[src/rtl/ps2_keyboard_rx.sv]
// ps2_keyboard_rx: PS/2 Set-2 receiver to ASCII; in clock/reset/ps2_clk/ps2_data, out key_reg[7:0], sample (toggle per key), frame_error (pulse)
module ps2_keyboard_rx #(
  parameter int TIMEOUT_CYCLES = 100000
) (
  input  logic       clock,
  input  logic       reset,
  input  logic       ps2_clk,
  input  logic       ps2_data,
  output logic [7:0] key_reg,
  output logic       sample,
  output logic       frame_error
);
  localparam int CW = $clog2(TIMEOUT_CYCLES + 1);
  localparam logic [1:0] IDLE = 2'd0, DATA = 2'd1, PARITY = 2'd2, STOP = 2'd3;
  logic [2:0]    clk_sync_q, clk_sync_d;
  logic [1:0]    data_sync_q, data_sync_d;
  logic [1:0]    state_q, state_d;
  logic [2:0]    bits_q, bits_d;
  logic [7:0]    shreg_q, shreg_d, key_q, key_d, asc;
  logic          par_q, par_d, err_q, err_d, brk_q, brk_d, ext_q, ext_d;
  logic          shift_q, shift_d, sample_q, sample_d;
  logic [CW-1:0] cnt_q, cnt_d;
  logic          fe, din, tmo, good;
  function automatic logic [7:0] to_ascii(input logic [7:0] c, input logic sh);
    logic [7:0] a;
    case (c)
      8'h1C: a = 8'h61; 8'h32: a = 8'h62; 8'h21: a = 8'h63; 8'h23: a = 8'h64;
      8'h24: a = 8'h65; 8'h2B: a = 8'h66; 8'h34: a = 8'h67; 8'h33: a = 8'h68;
      8'h43: a = 8'h69; 8'h3B: a = 8'h6A; 8'h42: a = 8'h6B; 8'h4B: a = 8'h6C;
      8'h3A: a = 8'h6D; 8'h31: a = 8'h6E; 8'h44: a = 8'h6F; 8'h4D: a = 8'h70;
      8'h15: a = 8'h71; 8'h2D: a = 8'h72; 8'h1B: a = 8'h73; 8'h2C: a = 8'h74;
      8'h3C: a = 8'h75; 8'h2A: a = 8'h76; 8'h1D: a = 8'h77; 8'h22: a = 8'h78;
      8'h35: a = 8'h79; 8'h1A: a = 8'h7A;
      8'h45: a = 8'h30; 8'h16: a = 8'h31; 8'h1E: a = 8'h32; 8'h26: a = 8'h33;
      8'h25: a = 8'h34; 8'h2E: a = 8'h35; 8'h36: a = 8'h36; 8'h3D: a = 8'h37;
      8'h3E: a = 8'h38; 8'h46: a = 8'h39;
      8'h29: a = 8'h20; 8'h5A: a = 8'h0D; 8'h66: a = 8'h08;
      default: a = 8'h00;
    endcase
    return (sh && a >= 8'h61 && a <= 8'h7A) ? a - 8'h20 : a;
  endfunction
  assign fe  = clk_sync_q[2] & ~clk_sync_q[1];
  assign din = data_sync_q[1];
  assign tmo = cnt_q == CW'(TIMEOUT_CYCLES);
  assign asc = to_ascii(shreg_q, shift_q);
  always_comb begin
    clk_sync_d  = {clk_sync_q[1:0], ps2_clk};
    data_sync_d = {data_sync_q[0], ps2_data};
    state_d     = state_q;
    bits_d      = bits_q;
    shreg_d     = shreg_q;
    par_d       = par_q;
    cnt_d       = fe ? '0 : tmo ? cnt_q : cnt_q + CW'(1);
    err_d       = 1'b0;
    good        = 1'b0;
    brk_d       = brk_q;
    ext_d       = ext_q;
    shift_d     = shift_q;
    key_d       = key_q;
    sample_d    = sample_q;
    if (fe) begin
      case (state_q)
        IDLE: if (!din) begin
          state_d = DATA;
          bits_d  = 3'd0;
        end
        DATA: begin
          shreg_d = {din, shreg_q[7:1]};
          bits_d  = bits_q + 3'd1;
          state_d = bits_q == 3'd7 ? PARITY : DATA;
        end
        PARITY: begin
          par_d   = din;
          state_d = STOP;
        end
        default: begin
          state_d = IDLE;
          good    = din & (^shreg_q ^ par_q);
          err_d   = ~good;
        end
      endcase
    end else if (state_q != IDLE && tmo) begin
      state_d = IDLE;
      err_d   = 1'b1;
    end
    if (good) begin
      if (shreg_q == 8'hF0) brk_d = 1'b1;
      else if (shreg_q == 8'hE0) ext_d = 1'b1;
      else begin
        if (shreg_q == 8'h12 || shreg_q == 8'h59) shift_d = ~brk_q;
        else if (!brk_q && !ext_q && asc != 8'h00) begin
          key_d    = asc;
          sample_d = ~sample_q;
        end
        brk_d = 1'b0;
        ext_d = 1'b0;
      end
    end
  end
  always_ff @(posedge clock) begin
    if (reset) begin
      clk_sync_q  <= 3'b111;
      data_sync_q <= 2'b11;
      state_q     <= IDLE;
      bits_q      <= 3'd0;
      shreg_q     <= 8'h00;
      par_q       <= 1'b0;
      cnt_q       <= '0;
      err_q       <= 1'b0;
      brk_q       <= 1'b0;
      ext_q       <= 1'b0;
      shift_q     <= 1'b0;
      key_q       <= 8'h00;
      sample_q    <= 1'b0;
    end else begin
      clk_sync_q  <= clk_sync_d;
      data_sync_q <= data_sync_d;
      state_q     <= state_d;
      bits_q      <= bits_d;
      shreg_q     <= shreg_d;
      par_q       <= par_d;
      cnt_q       <= cnt_d;
      err_q       <= err_d;
      brk_q       <= brk_d;
      ext_q       <= ext_d;
      shift_q     <= shift_d;
      key_q       <= key_d;
      sample_q    <= sample_d;
    end
  end
  assign key_reg     = key_q;
  assign sample      = sample_q;
  assign frame_error = err_q;
endmodule

[config.mk]
export PLATFORM = asap7
export DESIGN_NAME = ps2_keyboard_rx
export DESIGN_NICKNAME = d
export VERILOG_FILES = /design/src/rtl/ps2_keyboard_rx.sv
export SDC_FILE = /design/constraint.sdc
export NUM_CORES = 1
export LEC_CHECK = 0
export BUFFER_PORTS_ARGS = -buffer_cell BUFx4_ASAP7_75t_R
export CAP_MARGIN = 5
export CORE_MARGIN = 1.2
export CORE_UTILIZATION = 55
export CORNER = TC
export CTS_BUF_LIST = BUFx8_ASAP7_75t_R BUFx16f_ASAP7_75t_R
export CTS_CLUSTER_SIZE = 16
export DETAILED_ROUTE_END_ITERATION = 8
export PLACE_DENSITY = 0.72
export SETUP_SLACK_MARGIN = 5.0
export SKIP_CTS_REPAIR_TIMING = 1
export SYNTH_ARGS = -nofsm -noshare
export SYNTH_HDL_FRONTEND = slang
export SYNTH_SLANG_ARGS = --single-unit
[constraint.sdc]
# times in ps, capacitances in fF
create_clock -name clock -period 610 [get_ports clock]
set_input_delay 61 -clock clock [delete_from_list [all_inputs] [get_ports clock]]
set_output_delay 61 -clock clock [all_outputs]
set_load 1 [all_outputs]
==> impl_metrics.toml, run 1 <==
[timing]
finalMaxSlewViolations = 0
finClkSkew_ps = 4.27
rsz0062_at_grt = "no"
period_needed_ps = 463
tightest_slew_ps = 170
slew_headroom_pct = 46.7
whs_ps = 36.7
fmax_ghz = 2.16
final.period_utilization_pct = 75.9
hold_viol_final = 0
setup_slack_ps = 147
setup_viol = 0
tns_ps = 0

[layout]
nets = 400
insertedDiodeCount = 0
drive_above_1_share_pct = 30.2
area_delta_synth_final_pct = 5.44

[logic_synthesis]
synth_comb_area_leader = "simple AND/OR/NAND/NOR gates"
netlist_area_um2 = 49.0
synth_compound_area_share_pct = 17.4
syn_inst = 402
synthXorXnorAreaFrac_pct = 4.67
yosysSeqAreaShare_pct = 32.7
yosys_warnings = 1
synth-async-reset-ratio_pct = 0
avgSynthCellArea_um2 = 0.122
synth_cell_types = 39
yosys_most_used_dff = "DFFHQNx1"
synth-simple-area-share_pct = 37.1
syn_nets = 406
synth-seq-cells = 55
synthAdderAreaFrac_pct = 0

[global_route]
grt_util_m4_pct = 1.82
grt_pass1_vias = 3158
grt_pass1_wl_um = 1420
grtUsagem3_pct = 14.9
use_m2_pct = 18.2
grt-busiest-layer = "M2"
overflow = 0
grt_usage_pct = 7.49
grt_max_degree = 26

[route]
vias_per_cell = 7.64
ant_nets = 0
wl_per_cell_um = 1.82
route.detailed.drc = 0
vias = 3553
drt_wl_total_um = 845
wl_m2_um = 332
first_iter_violations = 130
dr_wl_m4_um = 86
route.m3.wl_um = 414
firstDrtPassIters = 4

[setup_path]
path_max_fanout = 16
path_cells = "INVx1, OR4x1, AOI21x1, BUFx3, INVx1, AND2x2, AO32x1, OR4x1, AO32x1"
required_ps = 656
cpMaxStageDelayCell = "DFFHQNx1"
critical_path.top_delay_family = "simple AND/OR/NAND/NOR gates"
crit_buf_inv = 3
worst-setup-path-type = "reg2reg"
startpoint_type = "register"
cp-end-kind = "register"
arrival_ps = 509
critical-path-max-stage-delay_ps = 87

[clocking]
clock_sinks = 55
htreeDepth = 2
clkLatencyLatePin_ps = 52
cts.clk_slew.worst_paths_ps = 23
cts_root_buf = "BUFx8"
clk_path_buf_depth = 2
cts_buffers = 5
cts_tree = "done"

[place]
numPortBuffers = 12
post-dp-hpwl_um = 605
dp_slack_ps = 164
gp_congestion = 0.560

[outcome]
status = "finished clean"

[floorplan]
start_util_pct = 56.9
ioPinCount = 14
fp.dieH_um = 11.8
die_area_um2 = 140
fp.coreArea_um2 = 86.3
dieWidth_um = 11.8
rows = 34

[flow_run]
drv_cap = 0

[min_path]
hold_class = "in2reg"

[pwr]
p_leak_nw = 51.9
ir_drop_uv = 1730
power_density_nw_per_um2 = 3730
## final cells by class
cell class | instances | area [um^2]
fillers | 457 | 34.5
clock inverters | 2 | 0.408
tie cells | 1 | 0.0437
clock buffers | 6 | 1.20
repair buffers | 13 | 1.31
inverters | 37 | 1.74
well taps | 68 | 1.98
flip-flops and latches | 55 | 16.0
multi-input cells | 283 | 29.0
## metrics by stage
step / std cells / utilization (%) / total power, mW / area [um^2]
6_report: 465 / 60.0 / 0.193 / 51.7
5_1_grt: 465 / 60.0 / 0.197 / 51.7
4_1_cts: 465 / 60.0 / 0.194 / 51.7
3_5_place_dp: 457 / 58.1 / 0.119 / 50.1
3_3_place_gp: 457 / 58.1 / 0.118 / 50.1
2_1_floorplan: 402 / - / 0.118 / 49.0
## cell usage after synthesis, types with 2 or more instances
master	instances	area, um^2
XNOR2x2	9	1.44
AND4x1	13	1.33
BUFx3	7	0.612
OAI21x1	5	0.583
AO32x1	3	0.350
INVx2	4	0.233
BUFx6f	2	0.292
NAND2x1	24	2.10
AND5x1	9	1.05
OR3x1	31	2.71
OA211x2	13	1.52
DFFHQNx1	55	16.0
AO22x1	4	0.525
AO33x2	2	0.292
NAND3x1	3	0.481
OR5x1	3	0.350
AO21x1	13	1.14
BUFx4f	2	0.233
AO221x1	7	1.02
INVx3	2	0.146
INVx1	31	1.36
AOI21x1	6	0.700
OA21x2	16	1.63
AOI221x1	2	0.408
BUFx2	15	1.09
AND3x1	38	3.32
NOR2x1	15	1.31
OR4x1	10	1.02
XOR2x2	2	0.321
OR2x2	22	1.92
AND2x2	24	2.10
XNOR2x1	3	0.525
## placed cells by master, fill, tap and decap left out, types with 4 or more instances in the layout
| cell type | count |
|---|---|
| OA21x2 | 16 |
| NAND2x1 | 24 |
| AO21x1 | 13 |
| BUFx4 | 12 |
| OR2x2 | 22 |
| AND3x1 | 38 |
| OR4x1 | 10 |
| AND4x1 | 13 |
| OAI21x1 | 5 |
| BUFx8 | 5 |
| OA211x2 | 13 |
| AOI21x1 | 6 |
| NOR2x1 | 15 |
| INVx2 | 5 |
| DFFHQNx1 | 55 |
| OR3x1 | 31 |
| AND5x1 | 9 |
| AO221x1 | 7 |
| XNOR2x2 | 9 |
| INVx1 | 31 |
| AND2x2 | 24 |
| AO22x1 | 4 |
## kinds of logic after synthesis
family | count (synthesis)
other cells | 1
xor+xnor | 14
simple gates | 196
flops | 55
compound gates | 73
buf+inv | 63
## worst paths after layout
kind                      start              to  slack [ps]  depth (start not counted)
hold / removal         ps2_data  data_sync_q[0]          37                          2
setup / recovery     state_q[1]        register         147                          9
setup reg to reg     state_q[1]        register         147                          9
hold reg to reg   clk_sync_q[0]   clk_sync_q[1]          42                          1
## metal layers
layer,vias to the layer above,part of all wire (%)
M5,0,1.3
M7,-,0
M4,16,10
M1,1404,-
M2,1880,39
M6,0,0
M3,253,49
## power breakdown
part           internal, mW  total, mW  switching, mW
combinational       0.00220    0.00584        0.00361
sequential            0.107      0.108        0.00114
clock                0.0412     0.0788         0.0376
total                 0.151      0.193         0.0423
## worst register-to-register path, stage delays in order, from the launching register on
cell and delay (ps):
DFFHQNx1 87, INVx1 39, OR4x1 86, AOI21x1 24
BUFx3 36, INVx1 44, AND2x2 39, AO32x1 31
OR4x1 38, AO32x1 32
Note: power is estimated with default switching activity, not from simulation.
==> inputs of run 2 (changes only) <==
--- a/config.mk
+++ b/config.mk
@@ -5,6 +5,7 @@
 export SDC_FILE = /design/constraint.sdc
 export NUM_CORES = 1
 export LEC_CHECK = 0
+export ABC_AREA = 1
 export BUFFER_PORTS_ARGS = -buffer_cell BUFx4_ASAP7_75t_R
 export CAP_MARGIN = 5
 export CORE_MARGIN = 1.2
@@ -13,7 +14,7 @@
 export CTS_BUF_LIST = BUFx8_ASAP7_75t_R BUFx16f_ASAP7_75t_R
 export CTS_CLUSTER_SIZE = 16
 export DETAILED_ROUTE_END_ITERATION = 8
-export PLACE_DENSITY = 0.72
+export PLACE_DENSITY = 0.75
 export SETUP_SLACK_MARGIN = 5.0
 export SKIP_CTS_REPAIR_TIMING = 1
 export SYNTH_ARGS = -nofsm -noshare
==> constraint.sdc (replaced) <==
# times in ps, capacitances in fF
create_clock -name clock -period 380 [get_ports clock]
set_input_delay 38 -clock clock [delete_from_list [all_inputs] [get_ports clock]]
set_output_delay 38 -clock clock [all_outputs]
set_load 1 [all_outputs]
==> run 2 against run 1 <==
Maximum frequency grew 28%. Synthesized cell count grew 14%. Final cell count grew 18%. Largest power group unchanged.
==> impl_metrics.toml, run 2 <==
[pwr]
p_leak_nw = 58.8
ir_drop_uv = 2880
power_density_nw_per_um2 = 5330
power_mw = 0.317

[setup_path]
path_max_fanout = 9
arrival_ps = 401
cp-end-kind = "register"
startpoint_type = "register"
required_ps = 419
worst-setup-path-type = "reg2reg"

[layout]
mostFrequentLayoutCells = "60 x INVx1, 54 x DFFHQNx1, 53 x NAND2x1, 47 x NOR2x1, 46 x AOI21x1"
layout_commonest_cell = "INVx1"
fin_cells = 551
fill_cells = 512
drive_above_1_share_pct = 20.5
regArea_um2 = 16.1
area_delta_synth_final_pct = 8.49
nets = 482
insertedDiodeCount = 0
multi_input_area_um2 = 34.1

[timing]
hold_viol_final = 0
setup_viol = 0
slew_headroom_pct = 69.1
finClkSkew_ps = 3.71
tightest_slew_ps = 98.8
fmax_ghz = 2.76
rsz0062_at_grt = "no"
final.period_utilization_pct = 95.2
finalMaxSlewViolations = 0
period_needed_ps = 362
tns_ps = 0

[clocking]
cts_tree = "done"
clock_sinks = 55
clkLatencyLatePin_ps = 51
clk_path_buf_depth = 2
htreeDepth = 2
cts_buffers = 5
cts_root_buf = "BUFx8"
cts.clk_slew.worst_paths_ps = 20

[logic_synthesis]
netlist_area_um2 = 54.8
syn_nets = 463
synth-seq-cells = 55
synth_top_area_share_pct = 29.3
yosys_warnings = 1
yosysSeqAreaShare_pct = 29.3
synth-async-reset-ratio_pct = 0
synth_top_area_cell = "DFFHQNx1"
synthTopCellsByCount = "60 x INVx1, 55 x DFFHQNx1, 53 x NAND2x1"
synth_cell_types = 36
yosys_most_used_dff = "DFFHQNx1"
yosysMostFrequentCell = "INVx1"
syn_inst = 459
synth_area_leaders = "DFFHQNx1 29%, AOI21x1 9.8%, NAND2x1 8.5%"
avgSynthCellArea_um2 = 0.119

[flow_run]
drv_cap = 0

[route]
dr_wl_m4_um = 60
first_iter_violations = 77
firstDrtPassIters = 2
vias = 3616
drt_wl_total_um = 884
ant_nets = 0
wl_per_cell_um = 1.60
vias_per_cell = 6.56
wl_m2_um = 366
route.detailed.drc = 0
route.m3.wl_um = 443

[place]
dpl.cell_count = 539
gp_congestion = 0.543
post-dp-hpwl_um = 704
numPortBuffers = 12

[floorplan]
ioPinCount = 14
dieWidth_um = 12.4
fp.dieH_um = 12.4
start_util_pct = 56.7
die_area_um2 = 153
rows = 36
fp.coreArea_um2 = 96.6

[global_route]
grt_usage_pct = 7.41
overflow = 0
grt_pass1_vias = 3500
grt_max_degree = 18
grt_pass1_wl_um = 1530

[min_path]
hold_class = "in2reg"

[outcome]
status = "finished clean"
run 2: changes by cell type in the layout (fill, tap and decap cells not counted), moves of 19 or more:
cell	previous run	this run
AOI21x1	6	46
OAI21x1	5	38
NOR2x1	15	47
INVx1	31	60
NAND2x1	24	53
OR3x1	31	10
OR2x2	22	3
run 2: stage by stage:
stage / worst slack (ps) / cell area [um^2] / hold slack [ps] / util [%]
floorplan: 41.8 / 54.8 / 45.7 / -
global placement: 14.1 / 57.6 / 46.3 / 59.6
detailed placement: 9.37 / 57.6 / 46.5 / 59.6
CTS: 10.0 / 59.0 / 15.6 / 61.1
global route: 5.71 / 59.5 / 13.4 / 61.6
finish: 18.2 / 59.5 / 16.1 / 61.6
run 2: path summary, 6_finish.rpt:
check | start | to | slack, ps | cells past startpoint
worst max-delay path | state_q[0] | register | 18 | 11
worst min register to register | clk_sync_q[0] | clk_sync_q[1] | 46 | 1
worst min-delay path | ps2_clk | clk_sync_q[0] | 16 | 2
worst max register to register | state_q[0] | register | 18 | 11
run 2: final cells by class:
class                           instances  share of cell area, %
Multi-Input combinational cell        321                   57.3
Tie cell                                1                 0.0736
Clock buffer                            7                   2.31
Sequential cell                        55                   27.0
Inverter                               67                   5.22
Tap cell                               72                   3.53
Clock inverter                          1                  0.172
Timing Repair Buffer                   27                   4.36
run 2: power breakdown:
| group | switching (mW) | internal [mW] |
|---|---|---|
| clock network | 0.0578 | 0.0733 |
| registers | 0.00161 | 0.172 |
| logic | 0.00770 | 0.00422 |
run 2: worst max-delay path: stages (launching register included):
cell      delay [ps]
DFFHQNx2          80
INVx3             18
NAND2x2           20
NOR2x2            31
NAND2x1           16
AOI21x1           40
INVx2             36
NOR2x1            34
INVx1             24
AOI21x1           19
AOI21x1           12
OAI21x1           14
run 2: routing by layer:
| metal | global-route usage [%] | share of wire [%] | up-vias |
|---|---|---|---|
| M3 | 15.1 | 50 | 118 |
| M6 | 0 | 0 | 0 |
| M4 | 1.73 | 6.8 | 16 |
| M7 | 0 | 0 | - |
| M1 | - | - | 1521 |
| M5 | 1.43 | 1.4 | 0 |
| M2 | 17.6 | 41 | 1961 |
run 2: logic make-up (layout without fill, tap and decap cells):
family | after synthesis | after routing | synth area share [%]
xor gates and xnor gates | 10 | 10 | 2.95
buffers and inverters | 82 | 102 | 8.46
other | 1 | 1 | 0.0798
and+or+nand+nor | 192 | 192 | 35.1
AOI/OAI and AO/OA | 119 | 119 | 24.2
DFF | 55 | 55 | 29.3
==> inputs of run 3 (changes only) <==
--- a/config.mk
+++ b/config.mk
@@ -14,7 +14,7 @@
 export CTS_BUF_LIST = BUFx8_ASAP7_75t_R BUFx16f_ASAP7_75t_R
 export CTS_CLUSTER_SIZE = 16
 export DETAILED_ROUTE_END_ITERATION = 8
-export PLACE_DENSITY = 0.75
+export PLACE_DENSITY_LB_ADDON = 0.05
 export SETUP_SLACK_MARGIN = 5.0
 export SKIP_CTS_REPAIR_TIMING = 1
 export SYNTH_ARGS = -nofsm -noshare
==> run 3 against run 2 <==
Wire length grew 0.11%. Clock skew shrank 0.40 ps. Final cell count down 0.18%. Clock power decreased by 19%. Clock-buffer cell count is 2 lower. Via count rose by 0.55%. Core utilization is 0.50 points lower. Register-to-register slack improved by 4 ps. Maximum frequency rose by 1.2%. Critical path depth stayed put. Setup slack better by 4.3 ps.
==> impl_metrics.toml, run 3 (synthesis results as in run 2) <==
[clocking]
cts_tree = "done"
htreeDepth = 2
cts_buffers = 5
clkLatencyLatePin_ps = 51
cts_root_buf = "BUFx8"
clk_path_buf_depth = 2
cts.clk_slew.worst_paths_ps = 20
clock_sinks = 55

[setup_path]
arrival_ps = 396
worst-setup-path-type = "reg2reg"
cp-end-kind = "register"
cp_common_cell = "OAI21x1"
cpMaxStageDelayCell = "DFFHQNx1"
path_cells = "INVx3, NOR2x2, NAND2x2, NOR2x1, OAI21x1, NAND2x2, NOR2x1, OAI21x1, NAND2x1, AOI21x1, OAI21x1"
path_max_fanout = 9
critical_path.top_delay_family = "simple AND/OR/NAND/NOR gates"
crit_buf_inv = 1
startpoint_type = "register"
required_ps = 418
critical-path-max-stage-delay_ps = 70

[floorplan]
fp.dieH_um = 12.4
ioPinCount = 14
fp.coreArea_um2 = 96.6
die_area_um2 = 153
dieWidth_um = 12.4
rows = 36
start_util_pct = 56.7

[pwr]
p_switching_mw = 0.0672
power_density_nw_per_um2 = 4950
pwr-share-comb_pct = 4.1
p_sw_share_pct = 23.1
ir_drop_uv = 3030
power_mw = 0.292
intPower_mw = 0.224
p_leak_nw = 58.0
p_clk_share_pct = 36.4
power_frac_seq_pct = 59.5

[flow_run]
drv_cap = 0

[outcome]
status = "finished clean"

[global_route]
grt_usage_pct = 7.59
grt_pass1_wl_um = 1530
grt_max_degree = 17
grt_pass1_vias = 3471
overflow = 0

[timing]
finalMaxSlewViolations = 0
hold_viol_final = 0
final.period_utilization_pct = 94.1
fmax_ghz = 2.80
setup_viol = 0
rsz0062_at_grt = "no"
finClkSkew_ps = 3.31
tns_ps = 0
period_needed_ps = 358
slew_headroom_pct = 67.3
tightest_slew_ps = 105

[layout]
layout_commonest_cell = "INVx1"
area_delta_synth_final_pct = 7.61
fin_cells = 550
drive_above_1_share_pct = 19.9
regArea_um2 = 16.1
insertedDiodeCount = 0
mostFrequentLayoutCells = "62 x INVx1, 54 x DFFHQNx1, 53 x NAND2x1, 47 x NOR2x1, 46 x AOI21x1"
nets = 481
multi_input_area_um2 = 34.1
fill_cells = 582

[route]
wl_per_cell_um = 1.61
first_iter_violations = 72
firstDrtPassIters = 4
drt_wl_total_um = 885
route.detailed.drc = 0
vias = 3636
ant_nets = 0
vias_per_cell = 6.61

[min_path]
hold_class = "in2reg"

[place]
numPortBuffers = 12
dpl.cell_count = 539
gp_congestion = 0.516
post-dp-hpwl_um = 705
-- run 3: changes by cell type in the layout (fill, tap and decap cells not counted), sizes merged --
cell,change
BUF,-3
INV,+2
-- run 3: power by group through the flow --
stage / sequential [mW] / clock (mW) / combinational (mW)
CTS: 0.174 / 0.108 / 0.0120
global placement: 0.181 / 0 / 0.0119
finish: 0.174 / 0.106 / 0.0119
floorplan: 0.180 / 0 / 0.0109
global route: 0.174 / 0.113 / 0.0127
detailed placement: 0.181 / 0 / 0.0120
-- run 3: per-stage QoR --
step / area (um^2) / utilization (%) / hold WS, ps / setup slack, ps
floorplan: 54.8 / - / 45.7 / 41.8
CTS: 58.6 / 60.7 / 14.6 / 18.0
finish: 59.0 / 61.1 / 15.2 / 22.5
global route: 59.0 / 61.1 / 13.2 / 5.56
global placement: 57.6 / 59.6 / 48.1 / 18.9
detailed placement: 57.6 / 59.6 / 47.4 / 16.2
-- run 3: area by class of cell --
| type | instances | share of cell area, % |
|---|---|---|
| clock buffer | 5 | 1.48 |
| tie | 1 | 0.0742 |
| inverter | 67 | 5.27 |
| multi-input combinational | 321 | 57.8 |
| clock inverter | 3 | 0.346 |
| tap | 72 | 3.56 |
| sequential | 55 | 27.2 |
| timing repair buffer | 26 | 4.25 |
-- run 3: final timing paths --
check | startpoint | endpoint | slack, ps | depth (start not counted)
worst max-delay path | state_q[1] | register | 22 | 11
worst min-delay path | ps2_clk | clk_sync_q[0] | 15 | 2
worst max register to register | state_q[1] | register | 22 | 11
worst min register to register | clk_sync_q[0] | clk_sync_q[1] | 47 | 1
-- run 3: metal layers --
layer	track usage [%]	wire length [um]	up-vias
M2	17.6	380	1999
M1	-	-	1520
M7	0	0	-
M5	1.46	11	0
M6	0	0	0
M3	15.4	447	106
M4	2.36	45	11
-- run 3: worst register-to-register path, stage delays in order, from the launching register on --
cell,delay (ps)
DFFHQNx1,70
INVx3,23
NOR2x2,29
NAND2x2,29
NOR2x1,15
OAI21x1,47
NAND2x2,35
NOR2x1,29
OAI21x1,22
NAND2x1,20
AOI21x1,13
OAI21x1,13
